$ cat src/rtl/maze_solve.sv
// Wall-following maze solver: sequences forward moves and heading changes for
// the navigator, choosing each new direction from the IR openings and wall affinity.
module maze_solve #(
  parameter logic [11:0] INIT_HDNG  = 12'h000,
  parameter int          SETTLE_CYC = 8
) (
  input  logic        clk,
  input  logic        rst_n,
  input  logic        solve_en,
  input  logic        lft_afnty,
  input  logic        lft_opn,
  input  logic        rght_opn,
  input  logic        frwrd_opn,
  input  logic        mv_cmplt,
  input  logic        sol_cmplt,
  output logic        strt_hdng,
  output logic        strt_mv,
  output logic        stp_lft,
  output logic        stp_rght,
  output logic [11:0] dsrd_hdng,
  output logic        solved,
  output logic [7:0]  mv_cnt
);

  localparam logic [11:0] HDG_N = 12'h000;
  localparam logic [11:0] HDG_W = 12'h3FF;
  localparam logic [11:0] HDG_S = 12'h7FF;
  localparam logic [11:0] HDG_E = 12'hC00;
  localparam logic [7:0]  SETTLE_LOAD = 8'(SETTLE_CYC - 1);

  typedef enum logic [2:0] {
    IDLE,
    ISSUE_MV,
    WAIT_MV,
    SETTLE,
    DECIDE,
    WAIT_HDNG,
    DONE
  } state_t;

  state_t      state_q, state_d;
  logic        aff_q, aff_d;
  logic [7:0]  settle_q, settle_d;
  logic        strt_hdng_q, strt_hdng_d;
  logic        strt_mv_q, strt_mv_d;
  logic        stp_lft_q, stp_lft_d;
  logic        stp_rght_q, stp_rght_d;
  logic [11:0] hdng_q, hdng_d;
  logic        solved_q, solved_d;
  logic [7:0]  mv_cnt_q, mv_cnt_d;
  logic        do_turn;

  // Headings are rotated by table lookup so the value can never leave the legal set.
  function automatic logic [11:0] turn_left(input logic [11:0] h);
    case (h)
      HDG_N:   return HDG_W;
      HDG_W:   return HDG_S;
      HDG_S:   return HDG_E;
      default: return HDG_N;
    endcase
  endfunction

  function automatic logic [11:0] turn_right(input logic [11:0] h);
    case (h)
      HDG_N:   return HDG_E;
      HDG_E:   return HDG_S;
      HDG_S:   return HDG_W;
      default: return HDG_N;
    endcase
  endfunction

  function automatic logic [11:0] turn_back(input logic [11:0] h);
    case (h)
      HDG_N:   return HDG_S;
      HDG_S:   return HDG_N;
      HDG_W:   return HDG_E;
      default: return HDG_W;
    endcase
  endfunction

  always_comb begin
    state_d     = state_q;
    aff_d       = aff_q;
    settle_d    = settle_q;
    strt_hdng_d = 1'b0;
    strt_mv_d   = 1'b0;
    stp_lft_d   = stp_lft_q;
    stp_rght_d  = stp_rght_q;
    hdng_d      = hdng_q;
    solved_d    = solved_q;
    mv_cnt_d    = mv_cnt_q;
    do_turn     = 1'b0;

    if (!solve_en) begin
      state_d    = IDLE;
      stp_lft_d  = 1'b0;
      stp_rght_d = 1'b0;
      solved_d   = 1'b0;
    end else begin
      case (state_q)
        IDLE: begin
          aff_d   = lft_afnty;
          state_d = ISSUE_MV;
        end
        ISSUE_MV: begin
          strt_mv_d  = 1'b1;
          stp_lft_d  = aff_q;
          stp_rght_d = ~aff_q;
          if (mv_cnt_q != 8'hFF) mv_cnt_d = mv_cnt_q + 8'd1;
          state_d = WAIT_MV;
        end
        // A completion coinciding with our own start pulse belongs to the previous command.
        WAIT_MV: begin
          if (mv_cmplt && !strt_mv_q) begin
            if (sol_cmplt) begin
              solved_d = 1'b1;
              state_d  = DONE;
            end else begin
              settle_d = SETTLE_LOAD;
              state_d  = SETTLE;
            end
          end
        end
        SETTLE: begin
          if (settle_q == 8'd0) state_d = DECIDE;
          else settle_d = settle_q - 8'd1;
        end
        DECIDE: begin
          do_turn = 1'b1;
          if (aff_q) begin
            if (lft_opn)        hdng_d = turn_left(hdng_q);
            else if (frwrd_opn) do_turn = 1'b0;
            else if (rght_opn)  hdng_d = turn_right(hdng_q);
            else                hdng_d = turn_back(hdng_q);
          end else begin
            if (rght_opn)       hdng_d = turn_right(hdng_q);
            else if (frwrd_opn) do_turn = 1'b0;
            else if (lft_opn)   hdng_d = turn_left(hdng_q);
            else                hdng_d = turn_back(hdng_q);
          end
          strt_hdng_d = do_turn;
          state_d     = do_turn ? WAIT_HDNG : ISSUE_MV;
        end
        WAIT_HDNG: begin
          if (mv_cmplt && !strt_hdng_q) state_d = ISSUE_MV;
        end
        DONE: begin
          solved_d = 1'b1;
        end
        default: state_d = IDLE;
      endcase
    end
  end

  always_ff @(posedge clk or negedge rst_n) begin
    if (!rst_n) begin
      state_q     <= IDLE;
      aff_q       <= 1'b0;
      settle_q    <= 8'd0;
      strt_hdng_q <= 1'b0;
      strt_mv_q   <= 1'b0;
      stp_lft_q   <= 1'b0;
      stp_rght_q  <= 1'b0;
      hdng_q      <= INIT_HDNG;
      solved_q    <= 1'b0;
      mv_cnt_q    <= 8'd0;
    end else begin
      state_q     <= state_d;
      aff_q       <= aff_d;
      settle_q    <= settle_d;
      strt_hdng_q <= strt_hdng_d;
      strt_mv_q   <= strt_mv_d;
      stp_lft_q   <= stp_lft_d;
      stp_rght_q  <= stp_rght_d;
      hdng_q      <= hdng_d;
      solved_q    <= solved_d;
      mv_cnt_q    <= mv_cnt_d;
    end
  end

  assign strt_hdng = strt_hdng_q;
  assign strt_mv   = strt_mv_q;
  assign stp_lft   = stp_lft_q;
  assign stp_rght  = stp_rght_q;
  assign dsrd_hdng = hdng_q;
  assign solved    = solved_q;
  assign mv_cnt    = mv_cnt_q;

endmodule

$ cat config.mk
export PLATFORM = ihp-sg13g2
export DESIGN_NAME = maze_solve
export DESIGN_NICKNAME = d
export VERILOG_FILES = /design/src/rtl/maze_solve.sv
export SDC_FILE = /design/constraint.sdc
export NUM_CORES = 1
export LEC_CHECK = 0
export BUFFER_PORTS_ARGS = -buffer_cell sg13g2_buf_2
export CORE_MARGIN = 17
export CORE_UTILIZATION = 35
export DETAILED_ROUTE_END_ITERATION = 16
export PLACE_DENSITY = 0.61
export SLEW_MARGIN = 40
export SYNTH_ARGS = -nofsm -noshare
export SYNTH_HDL_FRONTEND = slang
export SYNTH_SLANG_ARGS = --single-unit
$ cat constraint.sdc
create_clock -name clk -period 1.6 [get_ports clk]
set_clock_uncertainty 0.15 [all_clocks]
set_input_delay 0.16 -clock clk [delete_from_list [all_inputs] [get_ports clk]]
set_output_delay 0.16 -clock clk [all_outputs]
set_load 0.02 [all_outputs]
$ cat ihp-sg13g2_excerpts/config.mk
# Excerpt of ihp-sg13g2/config.mk
# A value set with ?= is a default, which the design's own settings replace.
export DONT_USE_CELLS += \
sg13g2_lgcp_1 \
sg13g2_sighold \
sg13g2_slgcp_1 \
sg13g2_dfrbp_2
export MIN_ROUTING_LAYER    ?= Metal2
export MAX_ROUTING_LAYER    ?= Metal5
$ cat ihp-sg13g2_excerpts/tech.lef
# Excerpt of ihp-sg13g2/lef/sg13g2_tech.lef
LAYER Metal2
  TYPE ROUTING ;
  DIRECTION VERTICAL ;
  PITCH 0.48 ;
  WIDTH 0.20 ;
END Metal2
LAYER Metal3
  TYPE ROUTING ;
  DIRECTION HORIZONTAL ;
  PITCH 0.42 ;
  WIDTH 0.20 ;
END Metal3
LAYER Metal4
  TYPE ROUTING ;
  DIRECTION VERTICAL ;
  PITCH 0.48 ;
  WIDTH 0.20 ;
END Metal4
LAYER Metal5
  TYPE ROUTING ;
  DIRECTION HORIZONTAL ;
  PITCH 0.42 ;
  WIDTH 0.20 ;
END Metal5
# Excerpt of ihp-sg13g2/lef/sg13g2_stdcell.lef
SITE CoreSite
  CLASS CORE ;
  SIZE 0.48 BY 3.78 ;
END CoreSite
$ cat ihp-sg13g2_excerpts/setRC.tcl
# Excerpt of ihp-sg13g2/setRC.tcl
# Resistance in kohm and capacitance in pF, per um of wire. Final timing uses extracted values instead.
set_layer_rc -layer Metal2 -resistance 2.53519E-03 -capacitance 1.69121E-04
set_layer_rc -layer Metal3 -resistance 1.54329E-03 -capacitance 1.82832E-04
set_layer_rc -layer Metal4 -resistance 6.31424E-04 -capacitance 1.66454E-04
set_layer_rc -layer Metal5 -resistance 6.84051E-04 -capacitance 8.57431E-05
set_wire_rc -signal -resistance 2.07259E-03 -capacitance 1.73072E-04
set_wire_rc -clock -resistance 2.48603E-03 -capacitance 1.44812E-04
$ cat ihp-sg13g2_excerpts/cells.lib
/* Excerpt of the cell library that the flow read, with its values unchanged. Cells: for some kinds
   of gate, the type with the most total area after synthesis of the first run. Some cells of the
   worst setup path after synthesis of the first run are included. Some of that path's arcs have
   their delay table, with only the index points near the path's slews and loads. Of an arc's
   conditions, only those that set its delay on the path are kept. Further tables are examples, with
   their first few index points only. Other cells, attributes and tables are omitted. */
/* ihp-sg13g2/lib/sg13g2_stdcell_typ_1p20V_25C.lib */
library (sg13g2_stdcell_typ_1p20V_25C) {
  delay_model : table_lookup;
  capacitive_load_unit (1,pf);
  leakage_power_unit : "1pW";
  time_unit : "1ns";
  voltage_unit : "1V";
  nom_temperature : 25;
  nom_voltage : 1.2;
  operating_conditions (sg13g2_stdcell_typ_1p20V_25C) {
    process : 1;
    temperature : 25;
    voltage : 1.2;
  }
  lu_table_template (TIMING_DELAY_7x7ds1) {
    variable_1 : input_net_transition;
    variable_2 : total_output_net_capacitance;
  }
  power_lut_template (passive_POWER_7x1ds1) {
    variable_1 : input_transition_time;
  }
  cell (sg13g2_a21oi_1) {
    area : 9.072;
    cell_leakage_power : 114.477;
    pin (Y) {
      direction : "output";
      function : "!((A1*A2)+B1)";
    }
    pin (A1) {
      direction : "input";
      capacitance : 0.00301392;
    }
    pin (A2) {
      direction : "input";
      capacitance : 0.00304949;
    }
    pin (B1) {
      direction : "input";
      capacitance : 0.00287829;
    }
  }
  cell (sg13g2_buf_8) {
    area : 23.5872;
    pin (X) {
      direction : "output";
      function : "A";
      timing () {
        related_pin : "A";
        timing_sense : positive_unate;
        timing_type : combinational;
        cell_fall (TIMING_DELAY_7x7ds1) {
          index_1 ("0.0186, 0.0966");
          index_2 ("0.001, 0.1872, 0.312");
          values ( \
            "0.0630408, 0.128584, 0.164302", \
            "0.100198, 0.166951, 0.202729" \
          );
        }
      }
    }
    pin (A) {
      direction : "input";
      capacitance : 0.00856578;
    }
  }
  cell (sg13g2_dfrbpq_1) {
    area : 48.9888;
    cell_leakage_power : 510.516;
    pin (Q) {
      direction : "output";
      function : "IQ";
      timing () {
        related_pin : "CLK";
        timing_sense : non_unate;
        timing_type : rising_edge;
        cell_fall (TIMING_DELAY_7x7ds1) {
          index_1 ("0.0186, 0.0966, 0.174");
          index_2 ("0.001, 0.0234");
          values ( \
            "0.154285, 0.209118", \
            "0.191894, 0.246853", \
            "0.217177, 0.272107" \
          );
        }
      }
    }
    pin (CLK) {
      direction : "input";
      capacitance : 0.00276968;
      internal_power () {
        rise_power (passive_POWER_7x1ds1) {
          index_1 ("0.0186, 0.0966");
          values ( \
            "0.0110468, 0.0106605" \
          );
        }
      }
    }
    pin (D) {
      direction : "input";
      capacitance : 0.00141962;
    }
    pin (RESET_B) {
      direction : "input";
      capacitance : 0.00508666;
    }
    ff (IQ,IQN) {
      clear : "RESET_B'";
      clocked_on : "CLK";
      next_state : "D";
    }
  }
  cell (sg13g2_mux2_1) {
    area : 18.144;
    cell_leakage_power : 246.339;
    pin (X) {
      direction : "output";
      function : "(!S*A0)+(S*A1)";
      timing () {
        related_pin : "S";
        timing_sense : negative_unate;
        timing_type : combinational;
        when : "(A0 * !A1)";
        cell_fall (TIMING_DELAY_7x7ds1) {
          index_1 ("0.0186, 0.0966");
          index_2 ("0.001, 0.0234, 0.039");
          values ( \
            "0.138607, 0.204684, 0.240811", \
            "0.171992, 0.237997, 0.274246" \
          );
        }
      }
    }
    pin (A0) {
      direction : "input";
      capacitance : 0.00278055;
    }
    pin (A1) {
      direction : "input";
      capacitance : 0.00288461;
    }
    pin (S) {
      direction : "input";
      capacitance : 0.00505031;
    }
  }
  cell (sg13g2_nand4_1) {
    area : 10.8864;
    pin (Y) {
      direction : "output";
      function : "!(A*B*C*D)";
      timing () {
        related_pin : "C";
        timing_sense : negative_unate;
        timing_type : combinational;
        cell_fall (TIMING_DELAY_7x7ds1) {
          index_1 ("0.0186, 0.0966, 0.174");
          index_2 ("0.001, 0.0234");
          values ( \
            "0.0791897, 0.257114", \
            "0.10484, 0.287102", \
            "0.122763, 0.31317" \
          );
        }
      }
    }
    pin (A) {
      direction : "input";
      capacitance : 0.00287103;
    }
    pin (B) {
      direction : "input";
      capacitance : 0.00301034;
    }
    pin (C) {
      direction : "input";
      capacitance : 0.00302907;
    }
    pin (D) {
      direction : "input";
      capacitance : 0.00299934;
    }
  }
  cell (sg13g2_nor2_1) {
    area : 7.2576;
    pin (Y) {
      direction : "output";
      function : "!(A+B)";
      timing () {
        related_pin : "B";
        timing_sense : negative_unate;
        timing_type : combinational;
        cell_rise (TIMING_DELAY_7x7ds1) {
          index_1 ("0.0186, 0.0966");
          index_2 ("0.001, 0.0234, 0.039");
          values ( \
            "0.0354437, 0.167884, 0.257977", \
            "0.0583183, 0.203188, 0.293381" \
          );
        }
      }
    }
    pin (A) {
      direction : "input";
      capacitance : 0.00304068;
    }
    pin (B) {
      direction : "input";
      capacitance : 0.00291906;
    }
  }
  cell (sg13g2_o21ai_1) {
    area : 9.072;
    cell_leakage_power : 126.64;
    pin (Y) {
      direction : "output";
      function : "!((A1+A2)*B1)";
    }
    pin (A1) {
      direction : "input";
      capacitance : 0.00337155;
    }
    pin (A2) {
      direction : "input";
      capacitance : 0.0033406;
    }
    pin (B1) {
      direction : "input";
      capacitance : 0.00320963;
    }
  }
}
# Yosys cells after proc, flatten, opt, wreduce, memory -nomap -nowiden
# Index checks and enable logic that the tools add are counted.
# totals
inputBits	9
register_bits	37
# op_classes
add_sub_neg	2
mux	39
reduce_logical	14
bitwise	1
eq_ne	22
# ops
operator	n
$pmux 12 s3	3
$mux 12	7
$mux 8	3
$pmux 3 s7	1
$mux 3	6
$mux 1	17
$pmux 8 s2	1
$ne 3x3->1 const B	5
$eq 12x10->1 const B	1
$eq 12x11->1 const B	1
$eq 12x12->1 const B	1
$logic_not 12->1	1
$eq 3x3->1 const B	3
$add 8x1->8 const B	1
$logic_not 8->1	1
$ne 2x2->1 const B	4
$ne 8x8->1 const B	1
$reduce_and 4->1	2
$sub 8x1->8 const B	1
$eq 3x2->1 const B	2
$reduce_and 3->1	2
$reduce_and 5->1	1
$eq 3x1->1 const B	1
$logic_not 3->1	1
other kinds (9)	11

# Longest topological paths before layout
# Gate-level depths: netlist of the first run.
# logic_depth
depth_word	8
depth_mapped	7

# Worst setup path before layout of the first run
# OpenSTA, ideal clock, no wires.
# synth_timing
path_kind	reg2reg
from	register state_q[1]
to	register mv_cnt_q[5], in the netlist mv_cnt[5]
path_stages_with_launch	7
setup_ns	0.122
setup_slack_ns	0.470
arrival_time_ns	0.858
path_cell_list	dfrbpq_1 -> buf_8 -> inv_2 -> nand4_1 -> or2_2 -> nor2_1 -> mux2_1
# synth_between
elab_chain_cells	2
# synth_rtl
element	line_no	rtl
start, declared	41	state_t state_q, state_d;
start signal, assigned	168	state_q <= state_d;
$eq 3x1->1	100	case (state_q)
$reduce_and 3->1 (no line)	-	
end signal, assigned	177	mv_cnt_q <= mv_cnt_d;
end, declared	50	logic [7:0] mv_cnt_q, mv_cnt_d;
# Every way passes these cells.
# A chain may end at the register's enable or synchronous reset.

# Worst setup path after layout of the first run
# layout_timing
from	register state_q[2]
to	register hdng_q[11], in the netlist dsrd_hdng[11]
# layout_between
elab_chain_cells	2
# layout_rtl
element	line_no	rtl
$eq 3x3->1	100	
$reduce_and 4->1 (no line)	-	
end signal, assigned	175	hdng_q <= hdng_d;
end, declared	48	logic [11:0] hdng_q, hdng_d;
# Every way passes these cells.

# Cells and area after synthesis of the first run, for the excerpt's cell types
# synth_cells_by_type
cell	n	area_um2
dfrbpq_1	28	1371.7
o21ai_1	19	172.4
a21oi_1	16	145.2
mux2_1	7	127.0
buf_8	4	94.3
nor2_1	12	87.1
nand4_1	5	54.4
other types (26)	94	894.4
total	185	2946.5

# Slew, load and delay along the worst setup path after synthesis of the first run
# OpenSTA, ideal clock, no wires.
# synth_path_start
path_kind	reg2reg
launch_clk_at_ns	0.0000
# synth_arcs
cell	arc	edges	input_slew_ns	fanout	output_load_pF	cell_delay_ns	t_out_ns
dfrbpq_1	CLK -> Q	rise -> fall	0.0000	1	0.0084	0.1635	0.1635
buf_8	A -> X	fall -> fall	0.0358	10	0.0308	0.0818	0.2452
inv_2	A -> Y	fall -> rise	0.0276	3	0.0092	0.0322	0.2774
nand4_1	C -> Y	rise -> fall	0.0278	3	0.0111	0.1629	0.4404
or2_2	A -> X	fall -> fall	0.1572	3	0.0117	0.1885	0.6289
nor2_1	B -> Y	fall -> rise	0.0484	1	0.0051	0.0693	0.6982
mux2_1	S -> X	rise -> fall	0.0656	1	0.0014	0.1600	0.8582
# synth_path_end
arrival_time_ns	0.8582
t_required_ns	1.3278
setup_slack_ns	0.4696

==> metrics.csv, run 1 <==
stage;metric;value;unit
clock_network;clock-pin slew on the worst setup and hold paths;0.05;ns
floorplan;initial core utilization;37.2;%
sta;count of final hold-check violations;0;
routing;DRC viols;0;
final_layout;non-filler cells, final;222;
final_layout;fraction of layout cells with a size suffix above 1;23.0;%
floorplan;die area;15800;um^2
clock_network;Clock Tree Buf Depth;2;
global_route;vias in the first global route;1398;
floorplan;well tap count;0;
power;VDD IR max;6.02;mV
routing;ANT nets after route;0;
place;detailed placement HPWL;3820;um
sta;min cycle time layout;1.26;ns
sta;fin crit share;78.5;%
clock_network;H-tree Lvls;2;
global_route;GRT Overall Usage;4.34;%
outcome;status;finished, final reports clean;
floorplan;IO Count;34;
routing;via count;1359;
logic_synthesis;sequential fraction of the synthesis area;46.6;%
logic_synthesis;Yosys warnings;1;
min_path;HP Class;in2reg;
sta;Fmax;796;MHz
floorplan;chip height;126;um
routing;drt via density;6.12;
power;pwr/cell area;762;nW/um^2
clock_network;Root Buffer;buf_4;
place;placed cell count;216;
routing;WL/cell;22.1;um
logic_synthesis;mapped cell area;2950;um^2
logic_synthesis;Netlist cell types;33;
routing;Metal4 routed WL;86;um
worst_setup_path;R2R setup slack;0.34;ns
sta;relative slew slack;90.4;%
worst_setup_path;Worst setup EP type;flop;
logic_synthesis;syn avg cell area;15.9;um^2
worst_setup_path;worst r2r src;state_q[2];
routing;Initial DRC Count;52;
clock_network;TritonCTS clock tree;done;
sta;total negative slack;0;ns
place;Final Wtd Congestion;0.492;
logic_synthesis;Synth Flop Type;dfrbpq_1;
floorplan;DIE WIDTH;126;um
place;IO buf count;33;
global_route;initial antenna violation count;0;
logic_synthesis;flops & latches, synth;28;
global_route;global-route wire length before repair;7840;um
final_layout;final core utilization;41.0;%
clock_network;Inserted Clock Buffers;5;
routing;final wirelength;4920;um
logic_synthesis;syn_nets;194;
worst_setup_path;crit path kind;reg2reg;
sta;Slew @ Worst Pin;0.242;ns
sta;RSZ-0062 raised after global routing;false;
worst_setup_path;Critical Path RT;1.53;ns
clock_network;# clock sinks;28;
worst_setup_path;Worst setup endpoint;dsrd_hdng[11];
sta;max-fanout violation count;0;
worst_setup_path;element type at the critical path start;flop;
final_layout;final net count;233;
worst_setup_path;arrival time of the worst setup path;1.19;ns
final_layout;Synth-to-Final Area Change;10.2;%
routing;Metal2 WL;2690;um
routing;Metal3 wire len;2140;um
global_route;largest net degree at the start of global routing;9;
worst_setup_path;Worst Setup SP;state_q[2];
sta;# setup viols final;0;
clock_network;Clk Latency, worst-skew pair;0.20;ns
floorplan;core area;7930;um^2
routing;DRT Pass-1 Iters;4;
final_layout;Filler Cell Count;500;
sta;Max Slew Vio Count;0;
floorplan;row cnt;23;
job;Max-Cap Viols;0;
worst_setup_path;R2R cell count;5;
final_layout;diode count;0;
worst_setup_path;Worst Path Max Fanout;7;
power;Leak;0.306;uW
global_route;grt total ovfl;0;
worst_setup_path;Critical R2R Capture;dsrd_hdng[11];
logic_synthesis;cell count after synthesis;185;
## state kept, by name, indices dropped and copies added, names as in the netlist
register / cells
aff_q: 1
dsrd_hdng: 3
mv_cnt: 8
settle_q: 8
solved: 1
state_q: 3
stp_lft: 1
stp_rght: 1
strt_hdng: 1
strt_mv: 1
## what timing repair did
action                                  in CTS  in global routing
endpoints found under the hold margin        1                  0
resized for setup                            0                  0
hold buffers                                 1                  0
endpoints found under the setup margin       0                  0
setup buffers                                0                  0
## cell type report
type                       instances  area, um^2  area share (%)
timing repair buffer              46         403            12.4
multi-input combinational        128        1310            40.4
sequential                        28        1370            42.2
clock buffer                       5        72.6            2.23
inverter                          15        87.1            2.68
## critical path, stage by stage (launching register included)
cell and delay [ns]:
dfrbpq_1 0.26, buf_1 0.15, o21ai_1 0.12, nor3_2 0.20, nor2b_1 0.14, a21o_1 0.11
## cell families after synthesis
| logic type | count (synthesis) | synth area share [%] |
|---|---|---|
| simple gates | 70 | 22.4 |
| compound gates | 47 | 15.9 |
| buf+inv | 29 | 8.87 |
| flops | 28 | 46.6 |
| mux | 7 | 4.31 |
| xor+xnor | 4 | 1.97 |
## worst min path at each step
stage / from / to / depth (start not counted)
4_1_cts: solve_en / state_q[1] / 3
6_report: solve_en / state_q[1] / 3
5_1_grt: solve_en / state_q[1] / 3
3_3_place_gp: settle_q[7] / settle_q[7] / 1
2_1_floorplan: solve_en / state_q[1] / 2
3_5_place_dp: mv_cnt[3] / mv_cnt[3] / 1
## stage by stage
step	instance area [um^2]	setup slack (ns)	hold slack, ns	total power (uW)
final	3250	0.343	0.0102	2480
after global routing	3250	0.228	0.0104	2630
after global placement	3160	0.358	0.135	2230
after CTS	3250	0.338	0.00390	2500
after detailed placement	3160	0.359	0.135	2240
after floorplan	2950	0.470	0.0917	2020
## Yosys cell counts (2+ instances only)
cell type / count / share of area [%]
a21o_1: 6 / 2.6
a21oi_1: 16 / 4.9
a21oi_2: 2 / 0.99
a22oi_1: 3 / 1.1
and2_1: 2 / 0.62
buf_1: 9 / 2.2
buf_8: 4 / 3.2
dfrbpq_1: 28 / 47
inv_1: 12 / 2.2
inv_2: 3 / 0.74
mux2_1: 7 / 4.3
nand2_1: 12 / 3.0
nand2b_1: 7 / 2.2
nand3_1: 3 / 0.92
nand4_1: 5 / 1.8
nor2_1: 12 / 3.0
nor2_2: 2 / 0.74
nor2b_1: 6 / 1.8
nor3_1: 9 / 2.8
nor4_1: 2 / 0.74
nor4_2: 2 / 1.5
o21ai_1: 19 / 5.8
or2_2: 2 / 0.74
xnor2_1: 3 / 1.5
## where the power goes
| group | switching (uW) | internal, uW | total, uW |
|---|---|---|---|
| sequential | 155 | 1220 | 1380 |
| combinational | 484 | 358 | 842 |
| clock | 141 | 116 | 257 |
| total | 780 | 1700 | 2480 |
## routing by layer
layer   share of wire, %  GRT usage, %
Metal2                55          11.4
Metal3                44          6.53
Metal4               1.7             0
Metal5                 0             0
## layout by cell type (no fill, tap or decap), types with 2 or more instances in the layout
master and instances:
xnor2_1 3, a21oi_1 16, nand3_1 3, buf_2 33, nor2_2 2, mux2_1 7, or2_2 2, nor3_1 9
buf_4 5, nand2_1 12, nor2_1 12, inv_2 3, and2_1 2, nor4_1 2, nor4_2 2, nand4_1 5
a21o_1 6, inv_1 12, o21ai_1 19, buf_1 12, a21oi_2 2, a22oi_1 3, dfrbpq_1 28, nor2b_1 6
nand2b_1 7
No activity file was read; power rests on OpenSTA's default activity.
==> run 2: changes to the inputs <==
- PLACE_DENSITY: 0.61 -> 0.63
- clock period: 1.6 -> 1 ns (I/O delays scaled with it)
==> metrics.csv, run 2 (synthesis gave the netlist of run 1 again) <==
stage;metric;value;unit;change
outcome;failing checks;setup timing;;
power;Leak;0.269;uW;-12%
final_layout;Synth-to-Final Area Change;36.2;%;
clock_network;TritonCTS clock tree;done;;
clock_network;Root Buffer;buf_4;;
global_route;vias in the first global route;1650;;+18%
min_path;HP Class;in2reg;;
final_layout;final net count;297;;+27%
global_route;GRT Overall Usage;5.28;%;+0.94 points
worst_setup_path;Worst setup EP type;flop;;
global_route;largest net degree at the start of global routing;9;;unchanged
power;pwr/cell area;1160;nW/um^2;+52%
worst_setup_path;Max stage delay on crit path;0.22;ns;-0.04 ns
power;Tot Pwr;4650;uW;+88%
global_route;initial antenna violation count;0;;unchanged
place;placed cell count;264;;+22%
sta;max-fanout violation count;0;;unchanged
worst_setup_path;CP cell instances;nor4_2 > a21o_1 > a21oi_2 > o21ai_1 > a21o_1;;
sta;relative slew slack;91.6;%;+1.3 points
worst_setup_path;worst path bufs/invs;0;;-1
place;detailed placement HPWL;4400;um;+15%
sta;min cycle time layout;1.16;ns;-0.100 ns
clock_network;clock-pin slew on the worst setup and hold paths;0.06;ns;about the same
sta;# setup viols final;22;;+22
sta;fin worst setup slack;-0.156;ns;-0.500 ns
floorplan;DIE WIDTH;126;um;unchanged
sta;count of final hold-check violations;0;;unchanged
routing;drt via density;5.51;;-10%
worst_setup_path;arrival time of the worst setup path;1.10;ns;-0.09 ns
final_layout;Multi-input gate area;1460;um^2;+11%
sta;Max Slew Vio Count;0;;unchanged
outcome;status;complete, but fails checks;;
routing;Initial DRC Count;87;;+67%
worst_setup_path;crit-path most repeated cell;a21o_1;;
sta;total negative slack;-2.47;ns;-2.47 ns
sta;fin crit share;116;%;+37 points
clock_network;Inserted Clock Buffers;5;;unchanged
worst_setup_path;element type at the critical path start;flop;;
final_layout;diode count;0;;unchanged
floorplan;core area;7930;um^2;unchanged
routing;via count;1591;;+17%
worst_setup_path;Worst Path Max Fanout;7;;unchanged
worst_setup_path;Critical Path RT;0.94;ns;-0.59 ns
worst_setup_path;highest-delay cell along the critical path;nor4_2;;
worst_setup_path;CP delay by family, top;compound AO/OA/AOI/OAI gates;;
floorplan;initial core utilization;37.2;%;unchanged
floorplan;row cnt;23;;unchanged
worst_setup_path;crit path kind;reg2reg;;
floorplan;well tap count;0;;unchanged
final_layout;register area;1400;um^2;+1.7%
routing;ANT nets after route;0;;unchanged
clock_network;Clock Tree Buf Depth;2;;unchanged
place;Final Wtd Congestion;0.476;;-3.2%
job;Max-Cap Viols;0;;unchanged
place;IO buf count;33;;unchanged
floorplan;chip height;126;um;unchanged
final_layout;fraction of layout cells with a size suffix above 1;38.1;%;+15 points
floorplan;die area;15800;um^2;unchanged
sta;RSZ-0062 raised after global routing;true;;
sta;Slew @ Worst Pin;0.210;ns;-0.0319 ns
global_route;global-route wire length before repair;9520;um;+21%
routing;DRC viols;0;;unchanged
floorplan;IO Count;34;;unchanged
clock_network;H-tree Lvls;2;;unchanged
sta;Worst Hold Slack;0.0404;ns;+0.0302 ns
final_layout;Filler Cell Count;470;;-6.0%
final_layout;commonest cells after routing, fill and taps aside;buf_1 (58), buf_2 (47), o21ai_1 (19);;
place;dpl ws;-0.155;ns;-0.514 ns
clock_network;# clock sinks;28;;unchanged
routing;WL/cell;20.7;um;-6.5%
routing;DRT Pass-1 Iters;6;;+2
power;VDD IR max;20.6;mV;+240%
routing;final wirelength;5980;um;+22%
sta;Fmax;865;MHz;+8.7%
clock_network;Clk Latency, worst-skew pair;0.20;ns;about the same
final_layout;non-filler cells, final;289;;+30%
global_route;grt total ovfl;0;;unchanged
final_layout;commonest non-fill, non-tap cell in the layout;buf_1;;
==> run 2: worst paths after layout <==
kind,from,end,slack [ns],cells past startpoint
setup / recovery,settle_q[3],settle_q[5],-0.16,5
min in group asynchronous,rst_n,settle_q[2],0.34,2
setup reg to reg,settle_q[3],settle_q[5],-0.16,5
hold / removal,solve_en,state_q[2],0.04,4
hold reg to reg,stp_rght,stp_rght,0.16,2
max in group asynchronous,rst_n,settle_q[4],0.13,3
==> run 2: worst reg2reg max path: cells and delay by family (launching register included) <==
kind / cells / stage delay, ns
compound gates: 4 / 0.48
flops: 1 / 0.19
simple gates: 1 / 0.22
==> run 2: power breakdown <==
group / total [uW] / switching [uW] / internal, uW
sequential: 2160 / 169 / 1990
combinational: 2020 / 1080 / 939
clock: 468 / 249 / 219
total: 4650 / 1500 / 3150
==> run 2: stage by stage <==
stage / util, % / instance area [um^2]
final: 50.6 / 4010
after global routing: 50.6 / 4010
after CTS: 49.9 / 3960
after detailed placement: 44.9 / 3560
after global placement: 44.9 / 3560
after floorplan: - / 2980
==> run 2: cell type report <==
cell class                      instances  area share [%]
Inverter                               15            2.17
Timing Repair Buffer                  110            24.5
Clock buffer                            8            2.35
Multi-Input combinational cell        128            36.3
Sequential cell                        28            34.8
==> run 2: timing repair <==
action / CTS / global route
pin swaps: 22 / 15
hold endpoints to repair: 5 / 0
cloned: 0 / 0
setup buffers: 16 / 4
endpoints found under the setup margin: 32 / 35
hold buffers: 2 / 0
resized for setup: 30 / 14
==> run 2: per-layer routing <==
layer	track usage, %	wire length (um)
Metal2	14.2	3370
Metal3	7.71	2390
Metal4	0	220
Metal5	0	0
